### src/rtl/code_lock_pkg.sv
// ---------------------------------------------------------------------------
// code_lock_pkg
//   Shared types and helpers for the code_lock controller slice.
//   - state_t      : entry-controller FSM states
//   - digit_t      : one keypad digit
//   - pack_digits  : flattens a digit array into a vector, first digit in the
//                    MSBs of the low len*PKG_DIGIT_W bits, higher bits zero
// ---------------------------------------------------------------------------
package code_lock_pkg;

  localparam int PKG_DIGIT_W  = 4;
  localparam int MAX_CODE_LEN = 15;
  localparam int FLAT_W       = PKG_DIGIT_W * MAX_CODE_LEN;

  typedef logic [PKG_DIGIT_W-1:0] digit_t;

  typedef enum logic [2:0] {
    IDLE    = 3'd0,
    WAIT    = 3'd1,
    CAPTURE = 3'd2,
    JUDGE   = 3'd3,
    LOCK    = 3'd4
  } state_t;

  // Entry i lands at slot (len-1-i) so the packed result lines up with a
  // code literal written first-digit-first (e.g. 24'h012345).
  function automatic logic [FLAT_W-1:0] pack_digits(input digit_t digits [MAX_CODE_LEN],
                                                     input int len);
    logic [FLAT_W-1:0] flat;
    flat = '0;
    for (int i = 0; i < MAX_CODE_LEN; i++) begin
      if (i < len) begin
        flat[(len-1-i)*PKG_DIGIT_W +: PKG_DIGIT_W] = digits[i];
      end
    end
    return flat;
  endfunction

endpackage

### src/rtl/code_lock_ctrl_if.sv
// ---------------------------------------------------------------------------
// code_lock_ctrl_if
//   Keypad-side inputs and display-side outputs of code_lock_ctrl.
//   master : keypad scanner / display side (drives keys, observes status)
//   slave  : the controller
//   Signals: key_sured, key_value, key_clear, code_set_req (to controller);
//            code_finish_n, success, fail_pulse, led_set_n, locked,
//            digit_cnt (from controller).
// ---------------------------------------------------------------------------
interface code_lock_ctrl_if #(
  parameter int DIGIT_W  = 4,
  parameter int CODE_LEN = 6
);
  localparam int CNT_W = $clog2(CODE_LEN + 1);

  logic               key_sured;
  logic [DIGIT_W-1:0] key_value;
  logic               key_clear;
  logic               code_set_req;
  logic               code_finish_n;
  logic               success;
  logic               fail_pulse;
  logic               led_set_n;
  logic               locked;
  logic [CNT_W-1:0]   digit_cnt;

  modport master (
    output key_sured, key_value, key_clear, code_set_req,
    input  code_finish_n, success, fail_pulse, led_set_n, locked, digit_cnt
  );

  modport slave (
    input  key_sured, key_value, key_clear, code_set_req,
    output code_finish_n, success, fail_pulse, led_set_n, locked, digit_cnt
  );

endinterface

### src/rtl/edge_rise_det.sv
// ---------------------------------------------------------------------------
// edge_rise_det
//   Per-bit rising-edge detector (prev=0, cur=1).
//   Ports: clk, n_rst (async active-low), din[WIDTH], rise[WIDTH].
//   An input already high when reset releases does not produce an edge: the
//   detector is disarmed for the first cycle after reset.
// ---------------------------------------------------------------------------
module edge_rise_det #(
  parameter int WIDTH = 1
) (
  input  logic             clk,
  input  logic             n_rst,
  input  logic [WIDTH-1:0] din,
  output logic [WIDTH-1:0] rise
);

  logic [WIDTH-1:0] prev_reg;
  logic             armed_reg;

  always_ff @(posedge clk or negedge n_rst) begin
    if (!n_rst) begin
      prev_reg  <= '0;
      armed_reg <= 1'b0;
    end else begin
      prev_reg  <= din;
      armed_reg <= 1'b1;
    end
  end

  generate
    for (genvar gi = 0; gi < WIDTH; gi++) begin : g_rise
      assign rise[gi] = armed_reg & din[gi] & ~prev_reg[gi];
    end
  endgenerate

endmodule

### src/rtl/code_lock_ctrl.sv
// ---------------------------------------------------------------------------
// code_lock_ctrl
//   Keypad code-entry controller: collects CODE_LEN digits, compares them to
//   the stored code, handles verified code change, clear, idle timeout and
//   lockout after MAX_FAIL consecutive mismatches.
//   Ports: clk, n_rst (async active-low), io (code_lock_ctrl_if.slave):
//     in : key_sured, key_value, key_clear, code_set_req
//     out: code_finish_n, success, fail_pulse, led_set_n, locked, digit_cnt
//   DIGIT_W must equal code_lock_pkg::PKG_DIGIT_W; CODE_LEN is 2..15.
// ---------------------------------------------------------------------------
module code_lock_ctrl
  import code_lock_pkg::*;
#(
  parameter int                          DIGIT_W        = PKG_DIGIT_W,
  parameter int                          CODE_LEN       = 6,
  parameter logic [DIGIT_W*CODE_LEN-1:0] DEFAULT_CODE   = 24'h012345,
  parameter int                          SAMPLE_DLY     = 3,
  parameter int                          MAX_FAIL       = 3,
  parameter int                          LOCK_CYCLES    = 50_000_000,
  parameter int                          TIMEOUT_CYCLES = 100_000_000
) (
  input logic            clk,
  input logic            n_rst,
  code_lock_ctrl_if.slave io
);

  localparam int CNT_W  = $clog2(CODE_LEN + 1);
  localparam int LOCK_W = $clog2(LOCK_CYCLES + 1);
  localparam int IDLE_W = $clog2(TIMEOUT_CYCLES + 1);

  // Edge detection: bit0 key, bit1 clear, bit2 set request
  logic [2:0] rise;
  logic       key_rise, clr_rise, set_rise;

  edge_rise_det #(.WIDTH(3)) u_edge (
    .clk   (clk),
    .n_rst (n_rst),
    .din   ({io.code_set_req, io.key_clear, io.key_sured}),
    .rise  (rise)
  );

  assign key_rise = rise[0];
  assign clr_rise = rise[1];
  assign set_rise = rise[2];

  // State
  state_t             state_reg, state_next;
  logic [2:0]         dly_cnt_reg;
  logic [CNT_W-1:0]   digit_cnt_reg;
  digit_t             buf_reg     [MAX_CODE_LEN];
  digit_t             newcode_reg [MAX_CODE_LEN];
  logic [FLAT_W-1:0]  code_reg;
  logic [3:0]         fail_cnt_reg;
  logic               verify_reg;
  logic               set_mode_reg;
  logic               success_reg;
  logic               fail_pulse_reg;
  logic [LOCK_W-1:0]  lock_cnt_reg;
  logic [IDLE_W-1:0]  idle_cnt_reg;

  // Decoded actions for this cycle
  logic clear_go, set_go, key_go, timeout_go, capture_go, judge_go, lock_done;
  logic zero_go;
  logic timeout_hit;
  logic entry_match;
  logic fail_now;
  logic [3:0] fail_cnt_judged;
  logic [FLAT_W-1:0] buf_flat, newcode_flat;

  assign buf_flat     = pack_digits(buf_reg, CODE_LEN);
  assign newcode_flat = pack_digits(newcode_reg, CODE_LEN);
  // Unused upper digits are always zero on both sides, so full width compares
  assign entry_match  = (buf_flat == code_reg);

  // In set mode no comparison is made; a verify match does not clear the
  // failure history, only a normal match does.
  assign fail_now = !set_mode_reg && !entry_match;
  always_comb begin
    fail_cnt_judged = fail_cnt_reg;
    if (fail_now) begin
      fail_cnt_judged = fail_cnt_reg + 4'd1;
    end else if (!set_mode_reg && !verify_reg) begin
      fail_cnt_judged = 4'd0;
    end
  end

  assign timeout_hit = (state_reg == IDLE) && (digit_cnt_reg != '0) &&
                       (idle_cnt_reg == IDLE_W'(TIMEOUT_CYCLES - 1));

  // FSM state register
  always_ff @(posedge clk or negedge n_rst) begin
    if (!n_rst) begin
      state_reg <= IDLE;
    end else begin
      state_reg <= state_next;
    end
  end

  // FSM next state; clear beats set request beats key, LOCK and JUDGE
  // ignore all edges.
  always_comb begin
    state_next = state_reg;
    clear_go   = 1'b0;
    set_go     = 1'b0;
    key_go     = 1'b0;
    timeout_go = 1'b0;
    capture_go = 1'b0;
    judge_go   = 1'b0;
    lock_done  = 1'b0;
    case (state_reg)
      LOCK: begin
        if (lock_cnt_reg == LOCK_W'(LOCK_CYCLES - 1)) begin
          lock_done  = 1'b1;
          state_next = IDLE;
        end
      end
      JUDGE: begin
        judge_go   = 1'b1;
        state_next = (fail_cnt_judged >= 4'(MAX_FAIL)) ? LOCK : IDLE;
      end
      default: begin
        if (clr_rise) begin
          clear_go   = 1'b1;
          state_next = IDLE;
        end else if (set_rise && !set_mode_reg) begin
          set_go     = 1'b1;
          state_next = IDLE;
        end else begin
          case (state_reg)
            IDLE: begin
              if (key_rise) begin
                key_go     = 1'b1;
                state_next = WAIT;
              end else if (timeout_hit) begin
                timeout_go = 1'b1;
              end
            end
            WAIT: begin
              if (dly_cnt_reg == 3'(SAMPLE_DLY - 1)) begin
                state_next = CAPTURE;
              end
            end
            CAPTURE: begin
              capture_go = 1'b1;
              state_next = (digit_cnt_reg == CNT_W'(CODE_LEN - 1)) ? JUDGE : IDLE;
            end
            default: state_next = IDLE;
          endcase
        end
      end
    endcase
  end

  assign zero_go = clear_go | set_go | timeout_go | judge_go;

  // Datapath and bookkeeping
  always_ff @(posedge clk or negedge n_rst) begin
    if (!n_rst) begin
      dly_cnt_reg    <= '0;
      digit_cnt_reg  <= '0;
      code_reg       <= FLAT_W'(DEFAULT_CODE);
      fail_cnt_reg   <= '0;
      verify_reg     <= 1'b0;
      set_mode_reg   <= 1'b0;
      success_reg    <= 1'b0;
      fail_pulse_reg <= 1'b0;
      lock_cnt_reg   <= '0;
      idle_cnt_reg   <= '0;
      for (int i = 0; i < MAX_CODE_LEN; i++) begin
        buf_reg[i]     <= '0;
        newcode_reg[i] <= '0;
      end
    end else begin
      fail_pulse_reg <= 1'b0;

      if (key_go) begin
        dly_cnt_reg <= '0;
      end else if (state_reg == WAIT) begin
        dly_cnt_reg <= dly_cnt_reg + 3'd1;
      end

      // Idle timer only runs on a partial entry parked in IDLE
      if ((state_reg == IDLE) && (digit_cnt_reg != '0) && !key_rise && !timeout_hit) begin
        idle_cnt_reg <= idle_cnt_reg + 1'b1;
      end else begin
        idle_cnt_reg <= '0;
      end

      if (state_reg == LOCK) begin
        lock_cnt_reg <= lock_cnt_reg + 1'b1;
      end else begin
        lock_cnt_reg <= '0;
      end

      if (zero_go) begin
        digit_cnt_reg <= '0;
      end else if (capture_go) begin
        digit_cnt_reg <= digit_cnt_reg + 1'b1;
      end

      for (int i = 0; i < CODE_LEN; i++) begin
        if (zero_go) begin
          buf_reg[i]     <= '0;
          newcode_reg[i] <= '0;
        end else if (capture_go && (digit_cnt_reg == CNT_W'(i))) begin
          if (set_mode_reg) begin
            newcode_reg[i] <= digit_t'(io.key_value);
          end else begin
            buf_reg[i] <= digit_t'(io.key_value);
          end
        end
      end

      if (capture_go) begin
        success_reg <= 1'b0;
      end

      if (set_go) begin
        verify_reg  <= 1'b1;
        success_reg <= 1'b0;
      end

      // Abandoning a new-code entry keeps the old code
      if (timeout_go && set_mode_reg) begin
        set_mode_reg <= 1'b0;
      end

      if (judge_go) begin
        fail_cnt_reg <= fail_cnt_judged;
        if (set_mode_reg) begin
          code_reg     <= newcode_flat;
          set_mode_reg <= 1'b0;
        end else if (verify_reg) begin
          verify_reg <= 1'b0;
          if (entry_match) begin
            set_mode_reg <= 1'b1;
          end else begin
            fail_pulse_reg <= 1'b1;
          end
        end else if (entry_match) begin
          success_reg <= 1'b1;
        end else begin
          fail_pulse_reg <= 1'b1;
        end
      end

      if (lock_done) begin
        fail_cnt_reg <= '0;
      end
    end
  end

  assign io.code_finish_n = (state_reg != JUDGE);
  assign io.success       = success_reg;
  assign io.fail_pulse    = fail_pulse_reg;
  assign io.led_set_n     = ~set_mode_reg;
  assign io.locked        = (state_reg == LOCK);
  assign io.digit_cnt     = digit_cnt_reg;

endmodule

### src/flat_wrapper.sv
// flat-port wrapper written by rule: the top's interface ports become plain ports
module code_lock_ctrl_flat import code_lock_pkg::*;
#(
  parameter int                          DIGIT_W        = PKG_DIGIT_W,
  parameter int                          CODE_LEN       = 6,
  parameter logic [DIGIT_W*CODE_LEN-1:0] DEFAULT_CODE   = 24'h012345,
  parameter int                          SAMPLE_DLY     = 3,
  parameter int                          MAX_FAIL       = 3,
  parameter int                          LOCK_CYCLES    = 50_000_000,
  parameter int                          TIMEOUT_CYCLES = 100_000_000
)
  (clk, n_rst, io_key_sured, io_key_value, io_key_clear, io_code_set_req, io_code_finish_n, io_success, io_fail_pulse, io_led_set_n, io_locked, io_digit_cnt);
  code_lock_ctrl_if #(.DIGIT_W(DIGIT_W), .CODE_LEN(CODE_LEN)) io_i ();
  input logic clk;
  input logic n_rst;
  input wire logic [$bits(io_i.key_sured)-1:0] io_key_sured;
  input wire logic [$bits(io_i.key_value)-1:0] io_key_value;
  input wire logic [$bits(io_i.key_clear)-1:0] io_key_clear;
  input wire logic [$bits(io_i.code_set_req)-1:0] io_code_set_req;
  output wire logic [$bits(io_i.code_finish_n)-1:0] io_code_finish_n;
  output wire logic [$bits(io_i.success)-1:0] io_success;
  output wire logic [$bits(io_i.fail_pulse)-1:0] io_fail_pulse;
  output wire logic [$bits(io_i.led_set_n)-1:0] io_led_set_n;
  output wire logic [$bits(io_i.locked)-1:0] io_locked;
  output wire logic [$bits(io_i.digit_cnt)-1:0] io_digit_cnt;
  assign io_i.key_sured = io_key_sured;
  assign io_i.key_value = io_key_value;
  assign io_i.key_clear = io_key_clear;
  assign io_i.code_set_req = io_code_set_req;
  assign io_code_finish_n = io_i.code_finish_n;
  assign io_success = io_i.success;
  assign io_fail_pulse = io_i.fail_pulse;
  assign io_led_set_n = io_i.led_set_n;
  assign io_locked = io_i.locked;
  assign io_digit_cnt = io_i.digit_cnt;
  code_lock_ctrl #(.DIGIT_W(DIGIT_W), .CODE_LEN(CODE_LEN), .DEFAULT_CODE(DEFAULT_CODE), .SAMPLE_DLY(SAMPLE_DLY), .MAX_FAIL(MAX_FAIL), .LOCK_CYCLES(LOCK_CYCLES), .TIMEOUT_CYCLES(TIMEOUT_CYCLES)) u_core (.clk(clk), .n_rst(n_rst), .io(io_i));
endmodule
### config.mk
export PLATFORM = asap7
export DESIGN_NAME = code_lock_ctrl_flat
export DESIGN_NICKNAME = d
export VERILOG_FILES = /design/src/rtl/code_lock_pkg.sv /design/src/rtl/code_lock_ctrl_if.sv /design/src/rtl/edge_rise_det.sv /design/src/rtl/code_lock_ctrl.sv /design/src/flat_wrapper.sv
export SDC_FILE = /design/constraint.sdc
export NUM_CORES = 1
export LEC_CHECK = 0
export BUFFER_PORTS_ARGS = -buffer_cell BUFx2_ASAP7_75t_R
export CAP_MARGIN = 10
export CORE_MARGIN = 1
export CORE_UTILIZATION = 53
export CORNER = WC
export DETAILED_ROUTE_END_ITERATION = 7
export GPL_ROUTABILITY_DRIVEN = 0
export HOLD_SLACK_MARGIN = 6.0
export PLACE_DENSITY = 0.71
export SLEW_MARGIN = 20
export SYNTH_ARGS = -nofsm -noshare
export SYNTH_HDL_FRONTEND = slang
export SYNTH_SLANG_ARGS = --single-unit
### constraint.sdc
# times in ps, capacitances in fF
create_clock -name clk -period 760 [get_ports clk]
set_input_delay 114 -clock clk [delete_from_list [all_inputs] [get_ports clk]]
set_output_delay 114 -clock clk [all_outputs]
set_load 0.5 [all_outputs]
==> results of run 1 <==
## critical path, delay by kind of cell, from the launching register on
family | cells | cell delay [ps]
flip-flops | 1 | 135
AND/OR/NAND/NOR | 1 | 69
buffers and inverters | 3 | 128
## synthesized netlist by cell type, types with 13 or more instances
library cell    n
OA21x2         14
AND2x2         33
BUFx2          72
AO32x1         41
INVx1          42
DFFASRHQNx1   146
NOR2x1         38
AND3x1         90
AOI21x1        28
OR2x2          13
OR4x1          15
OR3x1          34
XNOR2x2        28
OAI21x1        15
NAND2x1        39
## final cells by class
type	instances	area (um2)
Clock buffer	23	4.34
Clock inverter	9	1.05
Fill cell	1005	84.4
Inverter	43	1.90
Multi-Input combinational cell	451	46.9
Sequential cell	146	55.3
Tap cell	106	3.09
Tie cell	147	6.43
Timing Repair Buffer	27	2.06
## logic make-up (layout without fill, tap and decap cells)
logic type,Yosys count,in the layout,synth area share
buffers and inverters,120,102,0.0690
other,1,147,0.000398
and+or+nand+nor,296,296,0.245
AOI/OAI and AO/OA,115,115,0.123
DFF,146,146,0.504
xor gates and xnor gates,40,40,0.0585
## power breakdown
part	total (mW)	leakage (nW)	internal (mW)	switching (mW)
sequential	0.165	271	0.141	0.0228
combinational	0.122	848	0.0575	0.0641
clock	0.168	102	0.0968	0.0711
total	0.455	1220	0.296	0.158
## layout by cell type, fill, tap and decap left out, types with 2 or more instances in the layout
cell type,synthesis,layout
BUFx2,72,26
AND2x2,33,33
BUFx8,0,4
AND3x2,6,6
TIEHIx1,1,147
AO21x1,7,7
INVx4,0,2
OR5x1,6,6
AND5x1,4,4
XNOR2x2,28,28
OA211x2,2,2
XOR2x2,11,11
INVx1,42,42
NOR2x1,38,38
OA21x2,14,14
INVx6,0,2
DFFASRHQNx1,146,146
AOI21x1,28,28
AND4x1,10,10
AND3x1,90,90
AO32x1,41,41
OR4x2,3,3
BUFx10,0,17
OAI21x1,15,15
OAI22x1,2,2
OR4x1,15,15
OR3x1,34,34
OR2x2,13,13
INVx3,0,3
AO31x2,3,3
NAND2x1,39,39
## metal layers
layer  vias to the layer above  share of wire  global-route usage
M1                        2552              -                   -
M2                        3955           0.37               0.218
M3                         445           0.51               0.183
M4                          39           0.10              0.0198
M5                           0          0.019              0.0244
M6                           0              0                   0
M7                           -              0                   0
## what timing repair did
| item | CTS | global route |
|---|---|---|
| resized for setup | 0 | 0 |
| hold buffers | 4 | 0 |
| hold endpoints to repair | 20 | 0 |
## worst min-delay path by stage
stage	to	slack [ps]
6_report	u_core.lock_cnt_reg[22]	21
5_1_grt	u_core.u_edge.prev_reg[1]	14
4_1_cts	u_core.u_edge.prev_reg[1]	20
3_5_place_dp	u_core.code_reg[23]	88
3_3_place_gp	u_core.code_reg[23]	87
2_1_floorplan	u_core.code_reg[0]	71
## metrics by stage
stage	hold slack, ps	std cells	power [mW]	area [um2]	worst slack, ps
6_report	21.4	952	0.455	121	186
5_1_grt	14.2	952	0.471	121	170
4_1_cts	19.8	952	0.457	121	189
3_5_place_dp	88.1	916	0.289	115	199
3_3_place_gp	86.7	916	0.287	115	206
2_1_floorplan	71.2	864	0.271	116	214
==> reports/metrics.csv, run 1 <==
stage;metric;value;unit
floorplanning;Die H;16.4;um
grt;GRT Total Usage;0.0905;
route;DR vias/cell;7.34;
timing;Final min period;574;ps
power;Max VDD drop;1.44;mV
placement;HPWL after detailed placement;1330;um
timing;Setup Skew;9.67;ps
layout;Area Overhead vs Synth;10.2;%
synth;area leader, netlist;DFFASRHQNx1;
setup_path;RR Endpoint;u_core.buf_flat[22];
clocking;Clk Latency, worst-skew pair;126;ps
setup_path;CP endpoint;io_code_finish_n;
setup_path;Reg2Reg Depth;6;
route;Routed WL;1920;um
timing;Final Slew Violations;0;
synth;Post-Syn Area per Cell;0.153;um2
setup_path;Crit Path Class;flip-flop to output port;
clocking;CTS sink cnt;146;
floorplanning;row count;53;
clocking;CTS buffer count;17;
route;wl on M2;712;um
floorplanning;starting density of the core;0.535;
synth;Area contributors post-synth;DFFASRHQNx1 50%, AND3x1 7.2%, BUFx2 4.8%;
synth;sequential area share after synthesis;0.504;
timing;Worst Tran Pin Value;201;ps
hold_path;HP Class;input port to async pin;
timing;Max Freq;1740;MHz
setup_path;Critical Path Slowest Stage Cell;DFFASRHQNx1;
timing;setup TNS;0;ps
layout;share of layout cells above drive strength 1;0.209;
layout;max reg flops;27;
route;DRT Pass-1 Iters;4;
route;Initial DRC Count;163;
route;antenna-violating nets left;0;
floorplanning;width of the chip;16.4;um
clocking;number of H-tree levels;4;
route;DR DRC count;0;
clocking;Post-CTS Setup Inserts;0;
layout;Nets;842;
timing;Setup Viol. Count Final;0;
setup_path;crit-path cells;INVx1 > AND3x1 > INVx2 > BUFx2;
grt;first-pass GRT wire length;3120;um
grt;largest net degree at the start of global routing;63;
grt;vias in the first global route;6372;
setup_path;CP peak stage delay;135;ps
setup_path;Worst Setup SP;u_core.state_reg[1];
layout;# diodes;0;
clocking;clk slew on worst S/H paths;23;ps
synth;Cell Area, Synth;110;um2
synth;Synth Register Bits;146;
setup_path;CP Launch Type;flip-flop;
setup_path;required time of the critical path;646;ps
synth;top cell type's share of synthesized area;0.504;
floorplanning;Ports;17;
route;drt wl/cell;2.02;um
synth;FFs w/ async S/R, synth;1.00;
route;M3 wire len;979;um
timing;setup repair after global routing missed its margin;false;
synth;ys flop type;DFFASRHQNx1;
timing;Fin. Hold Viols;0;
clocking;Bufs on Longest Clock Path;2;
status;status;finished, final reports clean;
floorplanning;core box area;206;um2
synth;Synth Instances;718;
run;Max-cap violations;0;
synth;Yosys cell types;37;
setup_path;Worst R2R Start;u_core.set_mode_reg;
route;WL M4;194;um
grt;remaining global-route overflow;0;
layout;Util after Layout;0.589;
timing;period utilization;0.755;
clocking;root buffer cell;BUFx4;
floorplanning;DIE AREA;269;um2
setup_path;Worst EP arrival;460;ps
placement;PortBufs;16;
power;Power Density;3760;mW/mm2
setup_path;worst-path fanout max;9;
setup_path;register-to-register setup slack;197;ps
timing;Slew headroom;0.372;
setup_path;CP Capture Type;output port;
route;DR vias;6991;
synth;synth warn;1;
clocking;TritonCTS clock tree;done;
power;leak pwr;1220;nW
(Power assumes the default switching activity.)
==> run 2, diff against run 1 <==
Settings changed: PLACE_DENSITY 0.71 to 0.74.
Clock period 760 ps to 510 ps, I/O delays scaled along.
==> reports/metrics.csv, run 2 (synthesized netlist as in run 1, its figures left out) <==
stage;metric;value;unit;change
grt;GR Layer Usage M2;0.218;;-0.000266
route;DR vias;7275;;+4.1%
clocking;Clk Latency, worst-skew pair;127;ps;about the same
placement;dpl cells;954;;+4.1%
timing;worst hold slack;9.33;ps;-12.1 ps
status;status;finished, final reports clean;;
setup_path;Worst EP arrival;611;ps;+151 ps
clocking;CTS buffer count;17;;unchanged
setup_path;Reg2Reg Depth;7;;+1
setup_path;CP Capture Type;flip-flop;;
setup_path;Crit. path cell count;7;;+3
power;leak pwr;1320;nW;+7.7%
layout;fin cells;1005;;+5.6%
grt;vias in the first global route;6675;;+4.8%
clocking;clk slew on worst S/H paths;23;ps;about the same
clocking;root buffer cell;BUFx4;;
timing;Final min period;500;ps;
power;Tot Pwr;0.675;mW;+48%
layout;max reg flops;27;;unchanged
grt;global route hottest layer;M2;;
layout;commonest non-fill, non-tap cell in the layout;TIEHIx1;;
floorplanning;starting density of the core;0.535;;unchanged
setup_path;CP endpoint;u_core.buf_flat[9];;
setup_path;Worst Setup SP;u_core.idle_cnt_reg[3];;
route;Initial DRC Count;192;;+18%
floorplanning;core box area;206;um2;unchanged
clocking;TritonCTS clock tree;done;;
layout;# diodes;0;;unchanged
timing;period utilization;0.980;;
clocking;Bufs on Longest Clock Path;2;;unchanged
grt;M4 usage;0.0205;;+0.000738
layout;commonest non-fill, non-tap cells in the layout;147 x TIEHIx1, 146 x DFFASRHQNx1, 90 x AND3x1;;
route;DR DRC count;0;;unchanged
setup_path;register-to-register setup slack;10;ps;-186 ps
clocking;number of H-tree levels;4;;unchanged
floorplanning;width of the chip;16.4;um;unchanged
setup_path;CP Launch Type;flip-flop;;
setup_path;Crit Path Class;flip-flop to flip-flop;;
timing;setup repair after global routing missed its margin;false;;
layout;Area Overhead vs Synth;13.7;%;
route;DRT Pass-1 Iters;4;;unchanged
layout;filler cell count;1018;;+1.3%
setup_path;worst-path fanout max;8;;-1
clocking;CTS sink cnt;146;;unchanged
timing;setup TNS;0;ps;unchanged
setup_path;crit-path cells;OR4x2 > BUFx2 > OR2x2 > OR5x1 > BUFx2 > AND3x1 > AO32x1;;
layout;share of layout cells above drive strength 1;0.257;;+0.0477
power;Max VDD drop;1.82;mV;+26%
setup_path;most used cell along the critical path;BUFx2;;
grt;GRT Total Usage;0.0941;;+0.00364
grt;first-pass GRT wire length;3280;um;+5.1%
route;DR vias/cell;7.24;;-1.4%
setup_path;RR Endpoint;u_core.buf_flat[9];;
floorplanning;row count;53;;unchanged
placement;PortBufs;16;;unchanged
timing;Slew headroom;0.572;;+0.200
setup_path;CP peak stage delay;97;ps;-38 ps
run;Max-cap violations;0;;unchanged
timing;Fin. Hold Viols;0;;unchanged
timing;Max Freq;2000;MHz;
timing;Setup Skew;10.8;ps;+1.14 ps
setup_path;required time of the critical path;621;ps;-25 ps
setup_path;Worst R2R Start;u_core.idle_cnt_reg[3];;
setup_path;Buf+Inv Stages, Crit Path;2;;-1
route;drt wl/cell;1.99;um;-1.4%
timing;Final Slew Violations;0;;unchanged
route;Routed WL;2000;um;+4.1%
grt;largest net degree at the start of global routing;53;;-16%
route;antenna-violating nets left;0;;unchanged
floorplanning;Ports;17;;unchanged
floorplanning;Die H;16.4;um;unchanged
power;Power Density;5400;mW/mm2;+44%
grt;M3 usage in global routing;0.200;;+0.0180
layout;Nets;895;;+6.3%
hold_path;HP Class;input port to async pin;;
setup_path;Critical Path Slowest Stage Cell;DFFASRHQNx1;;
setup_path;Crit path max-delay family;simple AND/OR/NAND/NOR gates;;
timing;Worst Tran Pin Value;137;ps;-63.9 ps
floorplanning;DIE AREA;269;um2;unchanged
timing;Setup Viol. Count Final;0;;unchanged
placement;HPWL after detailed placement;1360;um;+2.3%
grt;remaining global-route overflow;0;;unchanged
[run 2: cell types whose count changed in the layout (fill, tap and decap cells not counted), moves of 2 or more]
| cell | before | now |
|---|---|---|
| BUFx5 | 0 | 2 |
| BUFx8 | 4 | 1 |
| INVx3 | 3 | 8 |
| BUFx6f | 1 | 6 |
| BUFx2 | 26 | 71 |
[run 2: worst min-delay path by stage]
stage | cells after the start | slack (ps) | end
floorplan | 0 | 34 | u_core.code_reg[0]
global placement | 1 | 87 | u_core.code_reg[3]
detailed placement | 1 | 88 | u_core.u_edge.prev_reg[1]
CTS | 3 | 7 | u_core.u_edge.prev_reg[2]
global route | 3 | 7 | u_core.u_edge.prev_reg[0]
finish | 4 | 9 | u_core.code_reg[13]
[run 2: layer usage]
metal | vias up | wire length, um | share of wire
M5 | 0 | 33 | 0.016
M4 | 34 | 188 | 0.094
M6 | 0 | 0 | 0
M2 | 4118 | 695 | 0.35
M7 | - | 0 | 0
M3 | 465 | 1080 | 0.54
M1 | 2658 | - | -
[run 2: report_power, final]
part | switching (mW) | internal [mW]
logic | 0.105 | 0.0919
clock network | 0.106 | 0.131
registers | 0.0290 | 0.211
[run 2: what timing repair did]
action / 4_1_cts / 5_1_grt
endpoints found under the setup margin: 2 / 5
setup buffers: 3 / 4
hold buffers: 11 / 1
hold endpoints to repair: 59 / 1
pin swaps: 0 / 1
[run 2: area by class of cell]
cell class / instances / area, um2 / share of cell area
timing repair buffer: 80 / 6.47 / 0.0518
clock buffer: 20 / 3.85 / 0.0308
clock inverter: 12 / 0.977 / 0.00781
inverter: 43 / 1.90 / 0.0152
multi-input combinational: 451 / 46.9 / 0.376
tie: 147 / 6.43 / 0.0514
sequential: 146 / 55.3 / 0.443
tap: 106 / 3.09 / 0.0247
[run 2: through the flow]
step | util | worst slack (ps) | instance area (um2)
after floorplan | - | -34.5 | 116
after global placement | 0.577 | 10.5 | 119
after detailed placement | 0.577 | 8.11 | 119
after CTS | 0.606 | 3.54 | 125
after global routing | 0.608 | 0.171 | 125
final | 0.608 | 10.3 | 125
[run 2: worst min-delay path, cell delays in order]
cell and delay [ps]:
BUFx2 19, BUFx2 23, BUFx2 24, BUFx6f 32
==> run 3, diff against run 2 <==
Settings changed: CAP_MARGIN 10 to not set, CELL_PAD_IN_SITES_DETAIL_PLACEMENT set to 1, CELL_PAD_IN_SITES_GLOBAL_PLACEMENT set to 1, CORE_UTILIZATION 53 to 47, PLACE_DENSITY 0.74 to not set, PLACE_DENSITY_LB_ADDON set to 0.1.
==> reports/metrics.csv, run 3 (synthesized netlist as in run 1, its figures left out) <==
stage;metric;value;unit;change
grt;largest net degree at the start of global routing;77;;+45%
grt;GRT Total Usage;0.0923;;-0.00180
timing;Max Freq;2000;MHz;-0.19%
layout;max reg flops;27;;unchanged
clocking;CTS buffer count;17;;unchanged
layout;filler cell count;1535;;+51%
timing;period utilization;0.982;;+0.00185
route;antenna-violating nets left;0;;unchanged
placement;HPWL after detailed placement;1570;um;+16%
timing;Setup Viol. Count Final;0;;unchanged
floorplanning;width of the chip;17.3;um;+5.4%
clocking;clk slew on worst S/H paths;26;ps;+3 ps
floorplanning;starting density of the core;0.477;;-0.0574
floorplanning;row count;56;;+5.7%
floorplanning;DIE AREA;299;um2;+11%
route;DRT Pass-1 Iters;4;;unchanged
setup_path;CP Capture Type;flip-flop;;
route;Initial DRC Count;115;;-40%
setup_path;worst-path fanout max;5;;-3
timing;setup repair after global routing missed its margin;false;;
setup_path;register-to-register setup slack;9;ps;about the same
floorplanning;Ports;17;;unchanged
setup_path;Reg2Reg Depth;6;;-1
placement;dpl cells;969;;+1.6%
clocking;TritonCTS clock tree;done;;
layout;# diodes;0;;unchanged
run;Max-cap violations;0;;unchanged
timing;Slew headroom;0.257;;-0.314
setup_path;Worst Setup SP;u_core.idle_cnt_reg[8];;
power;Tot Pwr;0.680;mW;+0.74%
power;Power Density;5400;mW/mm2;about the same
timing;Fin. Hold Viols;0;;unchanged
hold_path;HP Class;input port to async pin;;
power;leak pwr;1310;nW;-0.18%
setup_path;Worst EP arrival;591;ps;-20 ps
timing;Setup Skew;8.87;ps;-1.95 ps
floorplanning;Die H;17.3;um;+5.4%
power;Max VDD drop;2.34;mV;+29%
grt;first-pass GRT wire length;3580;um;+9.3%
layout;Area Overhead vs Synth;14.6;%;
route;Routed WL;2240;um;+12%
placement;PortBufs;16;;unchanged
layout;fin cells;1015;;+1.0%
timing;Final Slew Violations;0;;unchanged
setup_path;CP Launch Type;flip-flop;;
grt;vias in the first global route;6965;;+4.3%
clocking;root buffer cell;BUFx4;;
layout;share of layout cells above drive strength 1;0.259;;+0.00218
route;DR vias;7223;;-0.71%
clocking;CTS sink cnt;146;;unchanged
layout;commonest non-fill, non-tap cells in the layout;147 x TIEHIx1, 146 x DFFASRHQNx1, 90 x AND3x1;;
route;DR DRC count;0;;unchanged
timing;Worst Tran Pin Value;238;ps;+101 ps
layout;Nets;900;;+0.56%
clocking;number of H-tree levels;4;;unchanged
floorplanning;core box area;230;um2;+12%
setup_path;Worst R2R Start;u_core.idle_cnt_reg[8];;
layout;commonest non-fill, non-tap cell in the layout;TIEHIx1;;
grt;remaining global-route overflow;0;;unchanged
timing;Final min period;501;ps;+0.943 ps
route;drt wl/cell;2.20;um;+11%
clocking;Bufs on Longest Clock Path;2;;unchanged
setup_path;required time of the critical path;600;ps;-21 ps
setup_path;Crit Path Class;flip-flop to flip-flop;;
route;DR vias/cell;7.12;;-1.7%
status;status;finished, final reports clean;;
clocking;Clk Latency, worst-skew pair;125;ps;-2 ps
run 3: cell count changes in the layout (fill, tap and decap cells not counted):
| cell | delta |
|---|---|
| BUFx2 | +7 |
| BUFx3 | +1 |
| INVx6 | +1 |
| INVx3 | -6 |
| OR3x2 | -1 |
| INVx2 | -1 |
| BUFx6f | -5 |
| CKINVDCx5p33 | +3 |
| BUFx5 | +2 |
| INVx4 | +3 |
| BUFx10 | -1 |
| OR3x1 | +1 |
run 3: metrics by stage:
stage                     instance area, um2  setup slack [ps]  utilization  setup TNS [ps]  hold slack (ps)
after floorplan                          116             -34.5            -            -109             33.7
after global placement                   119              19.4        0.518               0             87.3
after detailed placement                 119              9.72        0.518               0             88.2
after CTS                                126              6.15        0.546               0             8.25
after global routing                     126             0.524        0.547               0             10.8
final                                    126              9.36        0.547               0             12.4
run 3: cell type report:
| cell class | instances | area [um2] | area share |
|---|---|---|---|
| sequential | 146 | 55.3 | 0.440 |
| multi-input combinational | 451 | 46.9 | 0.373 |
| timing repair buffer | 85 | 6.47 | 0.0514 |
| tie | 147 | 6.43 | 0.0511 |
| clock buffer | 19 | 3.75 | 0.0298 |
| tap | 112 | 3.27 | 0.0259 |
| inverter | 43 | 1.91 | 0.0152 |
| clock inverter | 12 | 1.81 | 0.0144 |
run 3: path summary, 6_finish.rpt:
path	end
max in group asynchronous	u_core.newcode_flat[18]
hold / removal	u_core.lock_cnt_reg[11]
setup reg to reg	u_core.idle_cnt_reg[22]
min in group clk	u_core.u_edge.prev_reg[0]
hold reg to reg	u_core.code_reg[15]
setup / recovery	u_core.idle_cnt_reg[22]
run 3: critical path, cell delays in order, from the launching register on:
cell and delay, ps:
DFFASRHQNx1 104, OR4x1 70, OR4x2 78, OR3x1 65
OR5x1 86, NAND2x1 22, AND3x2 43
run 3: what timing repair did:
action,4_1_cts,5_1_grt
hold buffers,9,2
setup endpoints to repair,2,3
setup buffers,3,1
resized for setup,3,2
pin swaps,0,1
endpoints found under the hold margin,70,2
run 3: routing by layer:
metal  global-route usage  routed length [um]  vias up
M1                      -                   -     2667
M2                  0.205                 848     4217
M3                  0.207                1230      304
M4                 0.0158                 119       33
M5                 0.0201                  34        2
M6                      0                   0        0
M7                      0                   0        -
run 3: power breakdown:
part	leakage [nW]	switching, mW	total [mW]	internal (mW)
sequential	271	0.0297	0.241	0.211
clock	96.9	0.113	0.244	0.131
combinational	945	0.104	0.195	0.0903
